**src/rtl/ercm8_1.sv**
```systemverilog
// ercm8_1: registered 8x8 unsigned multiplier whose low columns (0..6) can each be
// collapsed to an OR bit at runtime; the rest is a carry-save tree plus a final adder.
module ercm8_1 (
   input  logic        clk,
   input  logic        rst_n,
   input  logic [7:0]  dat_in_a,
   input  logic [7:0]  dat_in_b,
   input  logic [6:0]  mask,
   output logic [15:0] dat_o
);
   logic [7:0]  a_r, b_r;
   logic [6:0]  m_r;
   logic [6:0]  col_or;
   logic [15:0] row [20];
   logic [15:0] prod;

   always_ff @(posedge clk or negedge rst_n) begin
      if (!rst_n) begin
         a_r   <= '0;
         b_r   <= '0;
         m_r   <= '0;
         dat_o <= '0;
      end else begin
         a_r   <= dat_in_a;
         b_r   <= dat_in_b;
         m_r   <= mask;
         dat_o <= prod;
      end
   end

   // Rows 0..7 are the shifted partial products; a masked column keeps only its OR bit,
   // parked in row 0, so it still absorbs carries from the exact columns below it.
   // Rows 8..19 come from six 3:2 compressor stages; rows 18/19 feed the final adder.
   always_comb begin
      col_or = '0;
      for (int k = 0; k < 7; k++)
         for (int i = 0; i <= k; i++)
            col_or[k] = col_or[k] | (a_r[i] & b_r[k-i]);
      for (int i = 0; i < 20; i++)
         row[i] = '0;
      for (int i = 0; i < 8; i++)
         row[i] = 16'(a_r & {8{b_r[i]}}) << i;
      for (int k = 0; k < 7; k++)
         if (m_r[k]) begin
            for (int i = 1; i < 8; i++)
               row[i][k] = 1'b0;
            row[0][k] = col_or[k];
         end
      for (int c = 0; c < 6; c++) begin
         row[8+2*c] = row[3*c] ^ row[3*c+1] ^ row[3*c+2];
         row[9+2*c] = ((row[3*c] & row[3*c+1]) | (row[3*c] & row[3*c+2])
                      | (row[3*c+1] & row[3*c+2])) << 1;
      end
      prod = row[18] + row[19];
   end
endmodule

```
**config.mk**
```make
export PLATFORM = asap7
export DESIGN_NAME = ercm8_1
export DESIGN_NICKNAME = d
export VERILOG_FILES = /design/src/rtl/ercm8_1.sv
export SDC_FILE = /design/constraint.sdc
export NUM_CORES = 1
export LEC_CHECK = 0
export BUFFER_PORTS_ARGS = -buffer_cell BUFx2_ASAP7_75t_R
export CAP_MARGIN = 25
export CELL_PAD_IN_SITES_DETAIL_PLACEMENT = 0
export CELL_PAD_IN_SITES_GLOBAL_PLACEMENT = 1
export CORE_ASPECT_RATIO = 1.5
export CORE_UTILIZATION = 48
export CORNER = TC
export DETAILED_ROUTE_END_ITERATION = 8
export HOLD_SLACK_MARGIN = 10.0
export PLACE_DENSITY = 0.8
export SLEW_MARGIN = 5
export SYNTH_ARGS = -nofsm -noshare
export SYNTH_HDL_FRONTEND = slang
export SYNTH_SLANG_ARGS = --single-unit
```
**constraint.sdc**
```tcl
# times in ps, capacitances in fF
create_clock -name clk -period 780 [get_ports clk]
set_input_delay 78 -clock clk [delete_from_list [all_inputs] [get_ports clk]]
set_output_delay 78 -clock clk [all_outputs]
set_load 1 [all_outputs]
```
==> results.yml, run 1 <==
placement:
  hpwlAfterDp_um: 575
  pre_cts_ws_ps: 95.7
  gp_congestion: 0.523
  dpl.cell_count: 502
  port_buffers: 39
global_routing:
  grt_pass1_wl_um: 1200
  overflow: 0
  grt_max_degree: 39
  track_usage: 0.0647
  grt_pass1_vias: 2893
hold_path:
  hold_class: "input port to register"
sta:
  grt_setup_unrepaired: "no"
  period_needed_ps: 682
  setup_viol: 0
  slew_viol_final: 0
  setup-tns-final_ps: 0
  tightest_slew_ps: 158
  finalHoldViolCount: 0
  worst_slack_ps: 98.1
  min_period_over_period: 0.874
  slew_headroom: 0.505
  skew_ps: 2.66
  fmax_mhz: 1470
pwr:
  p_seq_frac: 0.277
  clockPowerShare: 0.138
  power_switching_mw: 0.0943
  power.leakage_nw: 34.4
  swShare: 0.373
  share_comb_of_total_power: 0.586
  totalPowerFinal_mw: 0.253
  p_int_mw: 0.158
  vdd_drop_max_mv: 1.17
  power.density_mw_per_mm2: 4640
finish:
  drive_above_1_share: 0.382
  fin_cells: 510
  diodes: 0
  area_delta_synth_final_pct: 15.3
  fin_util: 0.570
  nFillCells: 552
  fin_nets: 473
routing:
  drtPass1Iterations: 4
  ant_nets: 0
  wl_um: 693
  viasPerCell: 5.60
  routedWlPerCell_um: 1.36
  drt_iter0_markers: 65
  vias: 2858
  route.detailed.drc: 0
worst_setup_path:
  path_max_fanout: 9
  reg2reg_slack_ps: 98
  required_ps: 833
  reg2reg_from: "a_r[4]"
  endpoint_kind: "register"
  r2r_cells: 13
  startpoint_type: "register"
  crit_start: "a_r[4]"
  r2r-end: "dat_o[15]"
  endpoint: "dat_o[15]"
  path_class: "register to register"
  cp.arrival_ps: 735
clock_tree:
  cts_sinks: 38
  clockBufferDepth: 2
  cts_inserted_buffers: 5
  path_clk_slew_ps: 26
  clk_latency_ps: 57
  htree_levels: 2
  ctsResizeCount: 0
  cts_root_buf: "BUFx4"
  tritoncts: "built"
  hold_buffers: 0
  post_cts.repair.setup_buffers: 0
floorplan:
  dieArea_um2: 143
  core_area_um2: 95.6
  rows: 44
  die_h_um: 14.2
  initial_core_util: 0.494
  die_x_um: 10.1
  io_pins: 41
yosys:
  synth_cell_types: 34
  ys_ff_latch: 38
  synth.yosys.seq_area_share: 0.305
  async_flop_share: 1.00
  synthCells: 343
  yosys_warnings: 1
  synthFlopType: "DFFASRHQNx1"
  syn_avg_cell_area_um2: 0.138
  syn_area_um2: 47.3
status:
  status: "finished, final reports clean"
run:
  maxCapViolations: 0
synthesized netlist by cell type (2+ instances only):
master | number | area share
BUFx3 | 6 | 0.011
AOI21x1 | 3 | 0.0074
XOR2x2 | 10 | 0.034
OR5x1 | 2 | 0.0049
BUFx2 | 7 | 0.011
OA21x2 | 3 | 0.0065
OR3x1 | 10 | 0.019
OA22x2 | 3 | 0.0093
FAx1 | 27 | 0.12
DFFASRHQNx1 | 38 | 0.30
OA211x2 | 2 | 0.0049
AND2x2 | 12 | 0.022
XNOR2x1 | 7 | 0.026
INVx2 | 2 | 0.0025
MAJx2 | 13 | 0.036
INVx1 | 57 | 0.053
BUFx6f | 3 | 0.0093
NOR2x1 | 40 | 0.074
OR4x1 | 5 | 0.011
AND3x1 | 5 | 0.0093
AO22x1 | 2 | 0.0056
OR2x2 | 24 | 0.044
AO221x1 | 2 | 0.0062
OAI22x1 | 6 | 0.019
NAND2x1 | 11 | 0.020
AO21x1 | 6 | 0.011
XNOR2x2 | 30 | 0.10
worst min-delay path by stage:
stage	start	slack, ps	to	depth (start not counted)
floorplan	rst_n	57	a_r[0]	0
global placement	dat_in_b[1]	83	b_r[1]	1
detailed placement	mask[3]	83	m_r[3]	1
CTS	mask[5]	17	m_r[5]	1
global route	mask[3]	15	m_r[3]	1
finish	mask[5]	19	m_r[5]	1
power groups by stage:
stage               clock network [mW]  logic, mW  registers, mW
floorplan                            0      0.129         0.0695
global placement                     0      0.148         0.0714
detailed placement                   0      0.149         0.0715
CTS                             0.0357      0.149         0.0700
global route                    0.0373      0.155         0.0705
finish                          0.0348      0.148         0.0699
per-stage QoR:
| step | hold slack (ps) | cell area, µm² |
|---|---|---|
| finish | 18.5 | 54.5 |
| global route | 14.6 | 54.5 |
| CTS | 16.8 | 54.5 |
| detailed placement | 83.5 | 53.7 |
| global placement | 83.4 | 53.7 |
| floorplan | 56.8 | 48.9 |
cell families after synthesis:
| group | synth area share |
|---|---|
| AOI/OAI and AO/OA | 0.0842 |
| xor gates and xnor gates | 0.162 |
| adders and majority gates | 0.153 |
| buffers and inverters | 0.0889 |
| DFF | 0.305 |
| other | 0.000926 |
| and+or+nand+nor | 0.207 |
per-layer routing:
| metal | vias up | wire length, µm | share of wire | GRT usage |
|---|---|---|---|---|
| M7 | - | 0 | 0 | 0 |
| M6 | 0 | 0 | 0 | 0 |
| M5 | 0 | 19 | 0.027 | 0.0189 |
| M4 | 20 | 48 | 0.069 | 0.0220 |
| M3 | 97 | 403 | 0.58 | 0.153 |
| M2 | 1635 | 221 | 0.32 | 0.116 |
| M1 | 1106 | - | - | - |
flip-flops by register name, indices dropped and copies added (netlist names):
name and cells:
dat_o 16, m_r 6, b_r 8, a_r 8
worst max-delay path, cell delays in order, from the launching register on:
cell	delay, ps
DFFASRHQNx1	101
OR2x2	43
FAx1	39
INVx1	20
FAx1	64
FAx1	77
FAx1	118
AND2x2	47
OR3x1	30
AO21x1	22
AND3x1	22
OA221x2	30
OA222x2	30
OR3x2	33
cell usage in the layout, fill, tap and decap left out, drive strengths merged, types with 5 or more instances in the layout:
master / count
OR3: 11
NAND2: 11
FA: 27
AND3: 5
MAJ: 13
OAI22: 6
OR4: 5
TIEHI: 38
DFFASRHQN: 38
XNOR2: 37
OR2: 24
BUF: 56
INV: 62
AND2: 12
NOR2: 40
AO21: 6
XOR2: 10
cell type report:
class,count,area [µm²],share of cell area
multi-input combinational,228,28.6,0.525
sequential,38,14.4,0.264
timing repair buffer,51,3.89,0.0714
inverter,59,2.61,0.0479
tap,88,2.57,0.0471
tie,38,1.66,0.0305
clock buffer,5,0.510,0.00936
clock inverter,3,0.248,0.00455
(Power assumes the default switching activity.)
==> run 2: changes to the inputs <==
--- a/config.mk
+++ b/config.mk
@@ -9,7 +9,6 @@
 export CAP_MARGIN = 25
 export CELL_PAD_IN_SITES_DETAIL_PLACEMENT = 0
 export CELL_PAD_IN_SITES_GLOBAL_PLACEMENT = 1
-export CORE_ASPECT_RATIO = 1.5
 export CORE_UTILIZATION = 48
 export CORNER = TC
 export DETAILED_ROUTE_END_ITERATION = 8
==> results.yml, run 2 (synthesized netlist as in run 1, its figures left out) <==
clock_tree:
  hold_buffers: 0
  ctsResizeCount: 0
  cts_root_buf: "BUFx2"
  clockBufferDepth: 2
  clk_latency_ps: 53
  post_cts.repair.setup_buffers: 0
  path_clk_slew_ps: 36
  htree_levels: 2
  cts_inserted_buffers: 5
  tritoncts: "built"
  cts_sinks: 38
finish:
  largest_register_ffs: 16
  final_common_cell: "INVx1"
  fin_nets: 474
  nFillCells: 565
  seq_area_um2: 14.4
  diodes: 0
  drive_above_1_share: 0.383
  regMostFlops: "dat_o"
  most-common-layout-cells: "INVx1, BUFx2, NOR2x1, DFFASRHQNx1, TIEHIx1"
  fin_util: 0.562
  multi_input_area_um2: 28.6
  reg.largest.list: "dat_o (16), a_r (8), b_r (8)"
  area_delta_synth_final_pct: 14.2
sta:
  slew_headroom: 0.501
  setup_viol: 0
  fmax_mhz: 1460
  slew_viol_final: 0
  min_period_over_period: 0.880
  setup-tns-final_ps: 0
  finalHoldViolCount: 0
  grt_setup_unrepaired: "no"
  skew_ps: 6.10
  tightest_slew_ps: 160
  period_needed_ps: 686
global_routing:
  overflow: 0
  grt_max_degree: 39
  track_usage: 0.0646
  grt_pass1_vias: 2791
  grt_pass1_wl_um: 1190
worst_setup_path:
  cp.arrival_ps: 734
  startpoint_type: "register"
  reg2reg_from: "a_r[4]"
  path_class: "register to register"
  crit_start: "a_r[4]"
  required_ps: 828
  path_max_fanout: 9
  endpoint_kind: "register"
pwr:
  power.leakage_nw: 34.1
  vdd_drop_max_mv: 1.82
  power.density_mw_per_mm2: 4540
routing:
  wl_um: 668
  viasPerCell: 5.59
  vias: 2769
  routedWlPerCell_um: 1.35
  route.detailed.drc: 0
  drt_iter0_markers: 74
  ant_nets: 0
  drtPass1Iterations: 4
floorplan:
  die_x_um: 11.9
  rows: 36
  die_h_um: 11.9
  core_area_um2: 96.1
  dieArea_um2: 142
  io_pins: 41
  initial_core_util: 0.492
hold_path:
  min_from: "mask[5]"
  hold_class: "input port to register"
placement:
  hpwlAfterDp_um: 566
  gp_congestion: 0.520
  port_buffers: 39
run:
  maxCapViolations: 0
status:
  status: "finished, final reports clean"
==> run 2: cell count changes in the layout (fill, tap and decap cells not counted), sizes merged <==
cell	change
INV	-2
BUF	+3
==> run 2: per-layer routing <==
metal / part of all wire / up-vias / routed length, µm / GRT usage
M5: 0.028 / 0 / 19 / 0.0192
M2: 0.37 / 1549 / 249 / 0.141
M3: 0.51 / 95 / 338 / 0.133
M4: 0.090 / 17 / 60 / 0.0228
M7: 0 / - / 0 / 0
M6: 0 / 0 / 0 / 0
M1: - / 1108 / - / -
==> run 2: worst max-delay path: stages (launching register included) <==
cell,delay (ps)
DFFASRHQNx1,104
OR2x2,43
FAx1,39
INVx1,20
FAx1,70
FAx1,80
FAx1,114
AND2x2,45
OR3x1,30
AO21x1,23
AND3x1,20
OA221x2,29
OA222x2,29
OR3x2,33
==> run 2: stage by stage <==
stage	std cells	hold slack (ps)	instance area [µm²]	power [mW]	setup WS [ps]
2_1_floorplan	380	56.8	48.9	0.198	113
5_1_grt	495	13.3	53.9	0.257	61.2
4_1_cts	495	16.4	53.9	0.247	86.3
3_5_place_dp	487	83.5	53.4	0.220	90.5
3_3_place_gp	487	83.4	53.4	0.219	94.7
6_report	495	18.2	53.9	0.245	93.7
==> run 2: final timing paths <==
check	end	slack, ps	cells past startpoint
min reg2reg	dat_o[0]	83	2
max reg2reg	dat_o[15]	94	13
max	dat_o[15]	94	13
min	m_r[5]	18	1
min in group asynchronous	dat_o[0]	46	1
max in group asynchronous	dat_o[14]	695	1
==> run 2: cell type report <==
type	count	area share
multi-input cells	228	0.530
flip-flops and latches	38	0.267
repair buffers	52	0.0738
inverters	59	0.0484
well taps	72	0.0389
tie cells	38	0.0308
clock buffers	7	0.00946
clock inverters	1	0.00135
==> run 2: where the power goes <==
part | internal [mW] | switching (mW) | total (mW)
Clock | 0.00957 | 0.0184 | 0.0279
Sequential | 0.0646 | 0.00530 | 0.0699
Combinational | 0.0802 | 0.0668 | 0.147
Total | 0.154 | 0.0904 | 0.245
==> run 3: changes to the inputs <==
--- a/config.mk
+++ b/config.mk
@@ -5,7 +5,7 @@
 export SDC_FILE = /design/constraint.sdc
 export NUM_CORES = 1
 export LEC_CHECK = 0
-export BUFFER_PORTS_ARGS = -buffer_cell BUFx2_ASAP7_75t_R
+export BUFFER_PORTS_ARGS = -buffer_cell BUFx3_ASAP7_75t_R
 export CAP_MARGIN = 25
 export CELL_PAD_IN_SITES_DETAIL_PLACEMENT = 0
 export CELL_PAD_IN_SITES_GLOBAL_PLACEMENT = 1
==> results.yml, run 3 (synthesized netlist as in run 1, its figures left out) <==
finish:
  area_delta_synth_final_pct: 16.1
  nFillCells: 560
  largest_register_ffs: 16
  diodes: 0
  drive_above_1_share: 0.384
  fin_nets: 475
  final_common_cell: "INVx1"
  reg.largest.list: "dat_o (16), a_r (8), b_r (8)"
  most-common-layout-cells: "INVx1, BUFx3, NOR2x1, DFFASRHQNx1, TIEHIx1"
  regMostFlops: "dat_o"
  seq_area_um2: 14.4
  multi_input_area_um2: 28.6
clock_tree:
  hold_buffers: 0
  htree_levels: 2
  clockBufferDepth: 2
  clk_latency_ps: 54
  cts_sinks: 38
  cts_root_buf: "BUFx2"
  tritoncts: "built"
  post_cts.repair.setup_buffers: 0
  cts_inserted_buffers: 5
  path_clk_slew_ps: 37
  ctsResizeCount: 0
sta:
  grt_setup_unrepaired: "no"
  min_period_over_period: 0.885
  skew_ps: 5.43
  finalHoldViolCount: 0
  setup_viol: 0
  timing.hold.ws_ps: 15.7
  period_needed_ps: 691
  fmax_mhz: 1450
  tightest_slew_ps: 119
  setup-tns-final_ps: 0
  slew_viol_final: 0
  slew_headroom: 0.627
routing:
  m4_length_um: 59
  wl_m3_um: 341
  drt_iter0_markers: 71
  drtPass1Iterations: 3
  viasPerCell: 5.64
  routedWlPerCell_um: 1.36
  wl_m2_um: 253
  ant_nets: 0
  vias: 2796
  wl_um: 674
  route.detailed.drc: 0
floorplan:
  die_h_um: 11.9
  initial_core_util: 0.492
  die_x_um: 11.9
  core_area_um2: 96.1
  io_pins: 41
  dieArea_um2: 142
  rows: 36
pwr:
  power.leakage_nw: 36.0
  vdd_drop_max_mv: 1.86
  power.density_mw_per_mm2: 4700
global_routing:
  track_usage: 0.0640
  overflow: 0
  grt_pass1_wl_um: 1170
  grt_max_degree: 39
  grt_pass1_vias: 2682
worst_setup_path:
  cp.arrival_ps: 740
  startpoint_type: "register"
  path_max_fanout: 12
  endpoint_kind: "register"
  path_class: "register to register"
  required_ps: 829
placement:
  port_buffers: 39
  hpwlAfterDp_um: 583
  gp_congestion: 0.521
run:
  maxCapViolations: 0
status:
  status: "finished, final reports clean"
hold_path:
  hold_class: "input port to register"
## run 3: cell count changes in the layout (fill, tap and decap cells not counted), sizes merged
cell	before	now
BUF	59	60
## run 3: critical path, stage by stage, from the launching register on
cell         delay [ps]
DFFASRHQNx1         114
NOR2x1               44
AND2x2               33
AOI21x1              16
FAx1                 68
FAx1                 78
FAx1                118
AND2x2               46
OR3x1                30
AO21x1               23
AND3x1               21
OA221x2              29
OA222x2              29
OR3x2                34
## run 3: worst paths after layout
check	slack (ps)	depth (start not counted)	end	startpoint
max in group asynchronous	716	1	dat_o[15]	rst_n
worst min-delay path	16	1	a_r[1]	dat_in_a[1]
worst max-delay path	89	13	dat_o[15]	b_r[1]
worst max register to register	89	13	dat_o[15]	b_r[1]
worst min register to register	82	2	dat_o[0]	b_r[0]
min in group asynchronous	30	1	m_r[3]	rst_n
## run 3: power by group
| part | leakage (nW) | total (mW) | internal (mW) | switching [mW] |
|---|---|---|---|---|
| combinational | 28.3 | 0.152 | 0.0843 | 0.0679 |
| sequential | 6.79 | 0.0696 | 0.0646 | 0.00504 |
| clock | 0.989 | 0.0359 | 0.0168 | 0.0192 |
## run 3: metal layers
layer | global-route usage | vias up | part of all wire
M3 | 0.130 | 120 | 0.51
M5 | 0.0183 | 0 | 0.030
M6 | 0 | 0 | 0
M1 | - | 1109 | -
M7 | 0 | - | 0
M4 | 0.0223 | 17 | 0.088
M2 | 0.143 | 1550 | 0.38
## run 3: cell type report
class / count / share of cell area
Tie cell: 38 / 0.0303
Multi-Input combinational cell: 228 / 0.522
Clock buffer: 7 / 0.0136
Timing Repair Buffer: 53 / 0.0845
Clock inverter: 1 / 0.00159
Sequential cell: 38 / 0.263
Tap cell: 72 / 0.0383
Inverter: 59 / 0.0476
## run 3: stage by stage
step                 util  power (mW)  area (µm²)  worst slack (ps)  cells
floorplan               -       0.198        48.9               113    380
global placement    0.562       0.223        54.0              96.8    488
detailed placement  0.562       0.225        54.0              90.9    488
CTS                 0.571       0.260        54.9              84.1    496
global route        0.571       0.270        54.9              58.2    496
finish              0.571       0.258        54.9              89.5    496
